--- src/rtl/lsu_pkg.sv ---
// Shared encodings, FSM states and the alignment rule for the load/store unit
// that sits in front of the word-wide data memory.
package lsu_pkg;

    localparam logic [1:0] SZ_BYTE = 2'b00;
    localparam logic [1:0] SZ_HALF = 2'b01;
    localparam logic [1:0] SZ_WORD = 2'b10;

    typedef enum logic [2:0] {
        IDLE,
        LOAD,
        STORE,
        RMW_RD,
        RMW_WR,
        RESP
    } lsu_state_t;

    // The reserved size also counts as misaligned, so one check covers every rejected request.
    function automatic logic is_misaligned(input logic [1:0] size, input logic [1:0] addr_lo);
        case (size)
            SZ_BYTE: return 1'b0;
            SZ_HALF: return addr_lo[0];
            SZ_WORD: return addr_lo != 2'b00;
            default: return 1'b1;
        endcase
    endfunction

endpackage

--- src/rtl/lsu_mem_stage_if.sv ---
// Request/response handshake plus the dmem port of the load/store unit.
// The master side is execute + dmem; the slave side is the LSU itself.
interface lsu_mem_stage_if #(
    parameter int ADDR_WIDTH = 32
);
    logic                  req_valid;
    logic                  req_ready;
    logic                  req_write;
    logic [1:0]            req_size;
    logic                  req_unsigned;
    logic [ADDR_WIDTH-1:0] req_address;
    logic [31:0]           req_wdata;
    logic                  resp_valid;
    logic                  resp_err;
    logic [31:0]           resp_rdata;
    logic [ADDR_WIDTH-1:0] dmem_address;
    logic [31:0]           dmem_writeData;
    logic                  dmem_memWrite;
    logic                  dmem_memRead;
    logic [31:0]           dmem_readData;

    modport master (
        output req_valid, req_write, req_size, req_unsigned, req_address, req_wdata,
        output dmem_readData,
        input  req_ready, resp_valid, resp_err, resp_rdata,
        input  dmem_address, dmem_writeData, dmem_memWrite, dmem_memRead
    );

    modport slave (
        input  req_valid, req_write, req_size, req_unsigned, req_address, req_wdata,
        input  dmem_readData,
        output req_ready, resp_valid, resp_err, resp_rdata,
        output dmem_address, dmem_writeData, dmem_memWrite, dmem_memRead
    );

endinterface

--- src/rtl/lsu_lane_mux.sv ---
// Little-endian lane steering: extracts and extends a loaded byte/half, and
// merges a sub-word store value into the word read back from dmem.
module lsu_lane_mux
    import lsu_pkg::*;
(
    input  logic [31:0] word,
    input  logic [1:0]  lane,
    input  logic [1:0]  size,
    input  logic        is_unsigned,
    input  logic [31:0] wdata,
    output logic [31:0] load_value,
    output logic [31:0] merged_word
);

    logic [7:0]  byte_sel;
    logic [15:0] half_sel;

    always_comb begin
        byte_sel    = word[{lane, 3'b000} +: 8];
        half_sel    = lane[1] ? word[31:16] : word[15:0];
        load_value  = 32'h0;
        merged_word = word;
        case (size)
            SZ_BYTE: begin
                load_value = is_unsigned ? {24'h0, byte_sel} : {{24{byte_sel[7]}}, byte_sel};
                merged_word[{lane, 3'b000} +: 8] = wdata[7:0];
            end
            SZ_HALF: begin
                load_value = is_unsigned ? {16'h0, half_sel} : {{16{half_sel[15]}}, half_sel};
                if (lane[1]) begin
                    merged_word[31:16] = wdata[15:0];
                end else begin
                    merged_word[15:0] = wdata[15:0];
                end
            end
            SZ_WORD: begin
                load_value  = word;
                merged_word = wdata;
            end
            default: ;
        endcase
    end

endmodule

--- src/rtl/lsu_mem_stage.sv ---
// Load/store unit between execute and dmem: byte/half/word accesses mapped onto
// a word-wide memory, sub-word stores by read-modify-write, misalignment reported.
module lsu_mem_stage
    import lsu_pkg::*;
#(
    parameter int ADDR_WIDTH   = 32,
    parameter bit WORD_INDEXED = 1'b1
) (
    input logic            clock,
    input logic            reset,
    lsu_mem_stage_if.slave bus
);

    lsu_state_t            state, state_next;
    logic [1:0]            lane_q;
    logic [1:0]            size_q;
    logic                  unsigned_q;
    logic                  err_q;
    logic [31:0]           wdata_q;
    logic [31:0]           merge_q;
    logic [31:0]           resp_rdata_q;
    logic [ADDR_WIDTH-1:0] dmem_address_q;
    logic [ADDR_WIDTH-1:0] word_address;
    logic                  accept;
    logic                  req_err;
    logic [31:0]           mux_word;
    logic [31:0]           load_value;
    logic [31:0]           merged_word;

    assign accept       = bus.req_valid && (state == IDLE);
    assign req_err      = is_misaligned(bus.req_size, bus.req_address[1:0]);
    assign word_address = WORD_INDEXED ? (bus.req_address >> 2)
                                       : {bus.req_address[ADDR_WIDTH-1:2], 2'b00};
    assign mux_word     = (state == RMW_WR) ? merge_q : bus.dmem_readData;

    assign bus.dmem_address = dmem_address_q;
    assign bus.resp_rdata   = resp_rdata_q;

    lsu_lane_mux u_lane_mux (
        .word        (mux_word),
        .lane        (lane_q),
        .size        (size_q),
        .is_unsigned (unsigned_q),
        .wdata       (wdata_q),
        .load_value  (load_value),
        .merged_word (merged_word)
    );

    always_ff @(posedge clock) begin
        if (reset) begin
            state <= IDLE;
        end else begin
            state <= state_next;
        end
    end

    // Strobes are forced low while reset is high because dmem writes on level, not edge.
    always_comb begin
        state_next         = state;
        bus.req_ready      = 1'b0;
        bus.resp_valid     = 1'b0;
        bus.resp_err       = 1'b0;
        bus.dmem_memRead   = 1'b0;
        bus.dmem_memWrite  = 1'b0;
        bus.dmem_writeData = 32'h0;
        case (state)
            IDLE: begin
                bus.req_ready = 1'b1;
                if (accept) begin
                    if (req_err) begin
                        state_next = RESP;
                    end else if (!bus.req_write) begin
                        state_next = LOAD;
                    end else if (bus.req_size == SZ_WORD) begin
                        state_next = STORE;
                    end else begin
                        state_next = RMW_RD;
                    end
                end
            end
            LOAD: begin
                bus.dmem_memRead = 1'b1;
                state_next       = RESP;
            end
            STORE: begin
                bus.dmem_memWrite  = 1'b1;
                bus.dmem_writeData = wdata_q;
                state_next         = RESP;
            end
            RMW_RD: begin
                bus.dmem_memRead = 1'b1;
                state_next       = RMW_WR;
            end
            RMW_WR: begin
                bus.dmem_memWrite  = 1'b1;
                bus.dmem_writeData = merged_word;
                state_next         = RESP;
            end
            RESP: begin
                bus.resp_valid = 1'b1;
                bus.resp_err   = err_q;
                state_next     = IDLE;
            end
            default: state_next = IDLE;
        endcase
        if (reset) begin
            bus.dmem_memRead  = 1'b0;
            bus.dmem_memWrite = 1'b0;
        end
    end

    // Error requests never update the dmem address, so memory is not even pointed at.
    always_ff @(posedge clock) begin
        if (reset) begin
            lane_q         <= 2'b00;
            size_q         <= 2'b00;
            unsigned_q     <= 1'b0;
            err_q          <= 1'b0;
            wdata_q        <= 32'h0;
            merge_q        <= 32'h0;
            resp_rdata_q   <= 32'h0;
            dmem_address_q <= '0;
        end else begin
            if (accept) begin
                lane_q       <= bus.req_address[1:0];
                size_q       <= bus.req_size;
                unsigned_q   <= bus.req_unsigned;
                err_q        <= req_err;
                wdata_q      <= bus.req_wdata;
                resp_rdata_q <= 32'h0;
                if (!req_err) begin
                    dmem_address_q <= word_address;
                end
            end
            if (state == LOAD) begin
                resp_rdata_q <= load_value;
            end
            if (state == RMW_RD) begin
                merge_q <= bus.dmem_readData;
            end
        end
    end

endmodule

--- src/flat_wrapper.sv ---
// flat-port wrapper written by rule: the top's interface ports become plain ports
module lsu_mem_stage_flat import lsu_pkg::*;
#(
    parameter int ADDR_WIDTH   = 32,
    parameter bit WORD_INDEXED = 1'b1
)
  (clock, reset, bus_req_valid, bus_req_write, bus_req_size, bus_req_unsigned, bus_req_address, bus_req_wdata, bus_dmem_readData, bus_req_ready, bus_resp_valid, bus_resp_err, bus_resp_rdata, bus_dmem_address, bus_dmem_writeData, bus_dmem_memWrite, bus_dmem_memRead);
  lsu_mem_stage_if #(.ADDR_WIDTH(ADDR_WIDTH)) bus_i ();
  input logic clock;
  input logic reset;
  input wire logic [$bits(bus_i.req_valid)-1:0] bus_req_valid;
  input wire logic [$bits(bus_i.req_write)-1:0] bus_req_write;
  input wire logic [$bits(bus_i.req_size)-1:0] bus_req_size;
  input wire logic [$bits(bus_i.req_unsigned)-1:0] bus_req_unsigned;
  input wire logic [$bits(bus_i.req_address)-1:0] bus_req_address;
  input wire logic [$bits(bus_i.req_wdata)-1:0] bus_req_wdata;
  input wire logic [$bits(bus_i.dmem_readData)-1:0] bus_dmem_readData;
  output wire logic [$bits(bus_i.req_ready)-1:0] bus_req_ready;
  output wire logic [$bits(bus_i.resp_valid)-1:0] bus_resp_valid;
  output wire logic [$bits(bus_i.resp_err)-1:0] bus_resp_err;
  output wire logic [$bits(bus_i.resp_rdata)-1:0] bus_resp_rdata;
  output wire logic [$bits(bus_i.dmem_address)-1:0] bus_dmem_address;
  output wire logic [$bits(bus_i.dmem_writeData)-1:0] bus_dmem_writeData;
  output wire logic [$bits(bus_i.dmem_memWrite)-1:0] bus_dmem_memWrite;
  output wire logic [$bits(bus_i.dmem_memRead)-1:0] bus_dmem_memRead;
  assign bus_i.req_valid = bus_req_valid;
  assign bus_i.req_write = bus_req_write;
  assign bus_i.req_size = bus_req_size;
  assign bus_i.req_unsigned = bus_req_unsigned;
  assign bus_i.req_address = bus_req_address;
  assign bus_i.req_wdata = bus_req_wdata;
  assign bus_i.dmem_readData = bus_dmem_readData;
  assign bus_req_ready = bus_i.req_ready;
  assign bus_resp_valid = bus_i.resp_valid;
  assign bus_resp_err = bus_i.resp_err;
  assign bus_resp_rdata = bus_i.resp_rdata;
  assign bus_dmem_address = bus_i.dmem_address;
  assign bus_dmem_writeData = bus_i.dmem_writeData;
  assign bus_dmem_memWrite = bus_i.dmem_memWrite;
  assign bus_dmem_memRead = bus_i.dmem_memRead;
  lsu_mem_stage #(.ADDR_WIDTH(ADDR_WIDTH), .WORD_INDEXED(WORD_INDEXED)) u_core (.clock(clock), .reset(reset), .bus(bus_i));
endmodule
--- config.mk ---
export PLATFORM = asap7
export DESIGN_NAME = lsu_mem_stage_flat
export DESIGN_NICKNAME = d
export VERILOG_FILES = /design/src/rtl/lsu_pkg.sv /design/src/rtl/lsu_mem_stage_if.sv /design/src/rtl/lsu_lane_mux.sv /design/src/rtl/lsu_mem_stage.sv /design/src/flat_wrapper.sv
export SDC_FILE = /design/constraint.sdc
export NUM_CORES = 1
export LEC_CHECK = 0
export ABC_CLOCK_PERIOD_IN_PS = 320
export BUFFER_PORTS_ARGS = -buffer_cell BUFx2_ASAP7_75t_R
export CAP_MARGIN = 10
export CORE_MARGIN = 2
export CORE_UTILIZATION = 56
export CORNER = BC
export CTS_BUF_LIST = BUFx16f_ASAP7_75t_R
export DETAILED_ROUTE_END_ITERATION = 8
export GPL_TIMING_DRIVEN = 0
export PLACE_DENSITY = 0.83
export SLEW_MARGIN = 20
export SYNTH_ARGS = -nofsm -noshare
export SYNTH_HDL_FRONTEND = slang
export SYNTH_SLANG_ARGS = --single-unit
--- constraint.sdc ---
# times in ps, capacitances in fF
create_clock -name clock -period 320 [get_ports clock]
set_input_delay 0 -clock clock [delete_from_list [all_inputs] [get_ports clock]]
set_output_delay 0 -clock clock [all_outputs]
set_load 1 [all_outputs]
==> qor.yml, run 1 <==
status: "complete, but fails checks"
violations: "negative hold slack"
drc: 0
wl_m4_um: 679
relSlewSlack_pct: 77.3
cts_tree: "built"
vias: 11800
vias_per_cell: 7.75
grt_max_degree: 17
rows: 52
critPathMaxStageDelay_ps: 40
ys_seq_area_share_pct: 34.6
htree_levels: 4
rsz0062_at_grt: "no"
crit_cells: 8
drt_iter0_markers: 276
synth_flop_cell: "DFFHQNx1"
powerDensity_mw_per_mm2: 15000
core_um2: 199
path_cells: "BUFx2 -> INVx1 -> NAND2x1 -> BUFx2 -> BUFx2 -> OA21x2 -> OAI22x1 -> BUFx2"
cpMostUsedCell: "BUFx2"
path_class: "flop to output pin"
dp.final_hpwl_um: 2810
path_clk_slew_ps: 10
synth-seq-cells: 135
wl_per_cell_um: 2.69
postRouteAntennaNets: 0
r2r_slack_ps: 53
m3_length_um: 1990
hold_ws_ps: -1.29
grt_pass1_wl_um: 5930
antennaDiodeCount: 0
fillCellCount: 848
skew_ps: 5.42
tightest_slew_ps: 72.7
max_freq_ghz: 3.44
layout_min_cycle_time_ps: 290
synth_top_cell_by_area: "DFFHQNx1"
port_buffers: 200
slowest_stage: "DFFHQNx1"
die_h_um: 18.3
crit_fanout: 10
synth_most_common_cell: "DFFHQNx1"
drt_wl_total_um: 4110
areaGrowthSynthToFinish_pct: 41.2
cp.arrival_ps: 290
root_buffer: "BUFx16f"
yosys_warnings: 1
whs_path_depth: 4
hold_viol_final: 8
synth_top_area_share_pct: 34.6
grt_overflow: 0
die-area_um2: 333
p_leak_nw: 102
path_buf_inv: 5
ios: 204
synth_cells: 895
clk_latency_ps: 48
drive_above_1_share_pct: 59.3
drv_slew: 0
worstRegToRegCells: 9
yosysUniqueCellTypes: 30
syn_area_um2: 114
cts_buffer_depth: 2
fin_crit_sh_pct: 90.7
cp-endpoint: "bus_dmem_writeData[24]"
ys_top_cells_by_count: "DFFHQNx1, OA211x2, AO21x1"
synthArstFlopShare_pct: 0
worstPathRequired_ps: 320
peakVddDrop_mv: 7.51
gp_congestion: 0.634
ys_top_cells_by_area: "DFFHQNx1, OA211x2, AO21x1"
cts_buffers: 17
r2r-end: "u_core.wdata_q[27]"
crit_path_end_kind: "output pin"
cts_resized: 0
finalSetupViolations: 0
drtPass1Iterations: 4
r2r-start: "u_core.state[0]"
nets: 1514
startpoint_type: "flop"
wl_m2_um: 1200
synth_area_per_cell_um2: 0.127
timing.setup.tns_ps: 0
die_x_um: 18.3
drv_cap: 0
start_util_pct: 57.3
critPathLaunch: "u_core.size_q[1]"
cp_top_family: "buffers and inverters"
clock-sinks: 135
grt_pass1_vias: 10700
min_path_type: "input port to flop"
groute.usage.overall_pct: 13.9
-- placed cells by master (no fill, tap or decap), types with 3 or more instances in the layout --
| cell type | instances |
|---|---|
| INVx1 | 84 |
| INVx3 | 4 |
| NAND2x1 | 85 |
| OR2x2 | 9 |
| AO21x1 | 102 |
| OA22x2 | 14 |
| OA21x2 | 44 |
| OAI22x1 | 42 |
| BUFx2 | 577 |
| OAI21x1 | 36 |
| AO22x1 | 10 |
| OA222x2 | 15 |
| OA211x2 | 118 |
| DFFHQNx1 | 135 |
| INVx5 | 4 |
| BUFx3 | 3 |
| AND2x2 | 22 |
| BUFx16f | 19 |
| INVx2 | 4 |
| AND3x1 | 15 |
| OA31x2 | 5 |
| OR3x1 | 19 |
| NOR2x1 | 22 |
| AO221x1 | 14 |
| AOI211x1 | 8 |
-- repair_timing --
item	4_1_cts	5_1_grt
setup buffers	0	0
hold buffers	249	47
hold endpoints to repair	118	31
-- flip-flops by register name (all words and copies together), names as in the netlist --
signal / cells
u_core.lane_q: 2
u_core.size_q: 2
u_core.merge_q: 32
u_core.err_q: 1
u_core.state: 3
u_core.bus.dmem_address: 30
u_core.unsigned_q: 1
u_core.wdata_q: 32
u_core.bus.resp_rdata: 32
-- area by class of cell --
| class | count | area [um^2] | area share (%) |
|---|---|---|---|
| clock inverter | 13 | 1.50 | 0.935 |
| inverter | 85 | 3.75 | 2.33 |
| multi-input combinational | 589 | 64.3 | 40.0 |
| timing repair buffer | 496 | 36.2 | 22.5 |
| tie | 2 | 0.0875 | 0.0545 |
| clock buffer | 19 | 6.09 | 3.80 |
| buffer | 85 | 6.31 | 3.93 |
| tap | 104 | 3.03 | 1.89 |
| sequential | 135 | 39.4 | 24.5 |
-- layer usage --
| layer | global-route usage (%) | up-vias | share of wire [%] |
|---|---|---|---|
| M4 | 7.09 | 234 | 17 |
| M5 | 4.93 | 6 | 5.7 |
| M3 | 28.5 | 1290 | 48 |
| M1 | - | 4285 | - |
| M2 | 26.9 | 6028 | 29 |
| M7 | 0.0672 | - | 0.024 |
| M6 | 0 | 2 | 0.073 |
-- worst reg2reg max path, delay by kind of cell (launching register included) --
kind / cells / stage delay (ps)
buffers and inverters: 5 / 110
and+or+nand+nor: 3 / 71
DFF: 1 / 52
AOI/OAI and AO/OA: 1 / 24
-- worst min path at each step --
stage,start,end
global placement,bus_req_write,u_core.state[1]
global route,bus_dmem_readData[16],u_core.merge_q[16]
floorplan,bus_req_write,u_core.state[1]
detailed placement,bus_req_write,u_core.state[1]
finish,reset,u_core.bus.resp_rdata[8]
CTS,bus_dmem_readData[20],u_core.merge_q[20]
-- stage by stage --
stage	instances	utilization (%)	worst slack, ps	total power [mW]	area, um^2
floorplan	896	-	85.5	1.26	114
global placement	1200	66.1	61.8	1.40	131
detailed placement	1200	66.1	61.5	1.40	131
CTS	1481	79.1	31.4	2.36	157
global route	1528	80.8	22.3	2.44	161
finish	1528	80.8	29.6	2.40	161
-- cells by family after synthesis --
kind of cell / synth area share [%]
and+or+nand+nor: 13.6
buffers and inverters: 8.85
DFF: 34.6
AOI/OAI and AO/OA: 42.9
other: 0.0385
-- power by group --
part           internal (mW)  total [mW]  switching (mW)
clock network          0.564       0.907           0.343
registers              0.715       0.768          0.0533
logic                  0.365       0.727           0.362
No activity file was read; power rests on OpenSTA's default activity.
==> inputs of run 2 (changes only) <==
--- a/config.mk
+++ b/config.mk
@@ -9,12 +9,11 @@
 export BUFFER_PORTS_ARGS = -buffer_cell BUFx2_ASAP7_75t_R
 export CAP_MARGIN = 10
 export CORE_MARGIN = 2
-export CORE_UTILIZATION = 56
+export CORE_UTILIZATION = 57
 export CORNER = BC
-export CTS_BUF_LIST = BUFx16f_ASAP7_75t_R
+export CTS_BUF_LIST = BUFx8_ASAP7_75t_R
 export DETAILED_ROUTE_END_ITERATION = 8
-export GPL_TIMING_DRIVEN = 0
-export PLACE_DENSITY = 0.83
+export PLACE_DENSITY = 0.84
 export SLEW_MARGIN = 20
 export SYNTH_ARGS = -nofsm -noshare
 export SYNTH_HDL_FRONTEND = slang
==> run 2 against run 1 <==
  * The run now ends clean
  * Global-route usage decreased by 0.79 points
  * Wire length decreased by 7.3%
  * Combinational power decreased by 5.0%
  * Via count decreased by 3.0%
  * Clock power decreased by 36%
  * Critical endpoint is now bus_dmem_writeData[4]
  * Largest power group is now registers
==> qor.yml, run 2 (synthesized netlist as in run 1, its figures left out) <==
cts_tree: "built"
combPwrFrac_pct: 33.9
hp-start: "bus_req_size[1]"
vias_per_cell: 7.82
startpoint_type: "flop"
swShare_pct: 32.3
dp.final_hpwl_um: 2460
crit_path_end_kind: "output pin"
cp_top_family: "simple AND/OR/NAND/NOR gates"
areaGrowthSynthToFinish_pct: 35.2
switchingPower_uw: 659
drt_iter0_markers: 331
path_buf_inv: 3
die-area_um2: 329
crit_fanout: 32
rows: 51
skew_ps: 3.41
peakVddDrop_mv: 4.30
drv_cap: 0
critPathMaxStageDelay_ps: 67
fin_crit_sh_pct: 98.4
relSlewSlack_pct: 66.2
vias: 11500
clock-sinks: 135
path_clk_slew_ps: 13
r2r_slack_ps: 23
die_x_um: 18.1
p_leak_nw: 95.7
antennaDiodeCount: 0
slowest_stage: "DFFHQNx1"
hold_end: "u_core.state[0]"
port_buffers: 201
timing.setup.tns_ps: 0
die_h_um: 18.1
grt_pass1_vias: 10100
fillCellCount: 830
path_cells: "AND2x2 -> NAND2x1 -> BUFx3 -> OR4x1 -> OA211x2 -> INVx1 -> BUFx2"
finalSetupViolations: 0
mostFrequentLayoutCell: "BUFx2"
whs_path_depth: 5
drv_slew: 0
r2r-start: "u_core.state[1]"
postRouteAntennaNets: 0
instances_no_fill: 1468
gp_congestion: 0.589
grt_overflow: 0
post-cts-setup-buffers: 0
root_buffer: "BUFx8"
internal-power_mw: 1.38
start_util_pct: 58.8
drc: 0
rsz0062_at_grt: "no"
layout_min_cycle_time_ps: 315
cp.arrival_ps: 315
drtPass1Iterations: 4
cts_buffer_depth: 2
hold_viol_final: 0
htree_levels: 4
pwr-share-seq_pct: 37.8
mostFrequentLayoutCells: "BUFx2, DFFHQNx1, OA211x2"
core_um2: 193
worstRegToRegCells: 8
powerDensity_mw_per_mm2: 13300
nets: 1458
pre_cts_ws_ps: 24.5
worst_slack_ps: 5.02
worstPathRequired_ps: 320
min_path_type: "input port to flop"
drive_above_1_share_pct: 57.9
grt_max_degree: 38
ios: 204
tightest_slew_ps: 108
clk_latency_ps: 49
wl_per_cell_um: 2.59
hold_ws_ps: 0.602
groute.usage.overall_pct: 13.1
drt_wl_total_um: 3810
path_class: "flop to output pin"
r2r-end: "u_core.bus.dmem_address[26]"
status: "complete, no violations"
dp_cells: 1137
grt_pass1_wl_um: 5420
max_freq_ghz: 3.17
p_clk_share_pct: 28.3
cts_buffers: 17
run 2: changes by cell type in the layout (fill, tap and decap cells not counted), moves of 3 or more:
cell / delta
BUFx2: -75
BUFx8: +22
BUFx16f: -19
BUFx3: +18
INVx5: -4
INVx4: +3
run 2: worst register-to-register path: cells and delay by family (launching register included):
kind                   cells  stage delay [ps]
AOI/OAI and AO/OA          1               41
and+or+nand+nor            4              120
DFF                        1               65
buffers and inverters      3               64
run 2: repair_timing:
action	4_1_cts	5_1_grt
hold buffers	236	65
resized for setup	0	2
endpoints found under the setup margin	0	14
hold endpoints to repair	118	29
run 2: metrics by stage:
| stage | util [%] | cell area, um^2 | total power [mW] |
|---|---|---|---|
| final | 79.5 | 154 | 2.04 |
| after global routing | 79.5 | 154 | 2.08 |
| after CTS | 77.0 | 149 | 2.00 |
| after detailed placement | 65.9 | 127 | 1.37 |
| after global placement | 65.9 | 127 | 1.37 |
| after floorplan | - | 114 | 1.26 |
run 2: final cells by class:
class / instances / area, um^2 / area share [%]
multi-input cells: 589 / 64.4 / 41.9
flip-flops and latches: 135 / 39.4 / 25.6
repair buffers: 525 / 38.7 / 25.2
clock buffers: 22 / 3.85 / 2.50
inverters: 85 / 3.78 / 2.46
well taps: 102 / 2.97 / 1.93
clock inverters: 8 / 0.583 / 0.379
tie cells: 2 / 0.0875 / 0.0569
run 2: worst max-delay path by stage:
stage,startpoint,end,depth (start not counted),slack (ps)
CTS,u_core.state[1],bus_dmem_writeData[10],7,4
global route,u_core.state[1],bus_dmem_writeData[31],7,3
detailed placement,u_core.state[1],u_core.bus.resp_rdata[17],6,25
finish,u_core.state[1],bus_dmem_writeData[4],7,5
floorplan,u_core.state[0],u_core.bus.resp_rdata[22],7,85
global placement,u_core.state[1],u_core.bus.resp_rdata[17],6,30
run 2: metal layers:
| layer | GRT usage (%) | part of all wire (%) | routed length, um | vias to the layer above |
|---|---|---|---|---|
| M6 | 0 | 0 | 0 | 0 |
| M5 | 4.66 | 5.0 | 190 | 2 |
| M3 | 26.5 | 49 | 1860 | 1182 |
| M1 | - | - | - | 4171 |
| M2 | 26.2 | 30 | 1150 | 5945 |
| M7 | 0 | 0 | 0 | - |
| M4 | 6.52 | 16 | 608 | 184 |
run 2: power by group through the flow:
stage	Sequential (mW)	Combinational [mW]	Clock, mW
2_1_floorplan	0.772	0.484	0
4_1_cts	0.769	0.657	0.572
5_1_grt	0.773	0.710	0.593
3_5_place_dp	0.788	0.583	0
6_report	0.771	0.691	0.578
3_3_place_gp	0.788	0.578	0
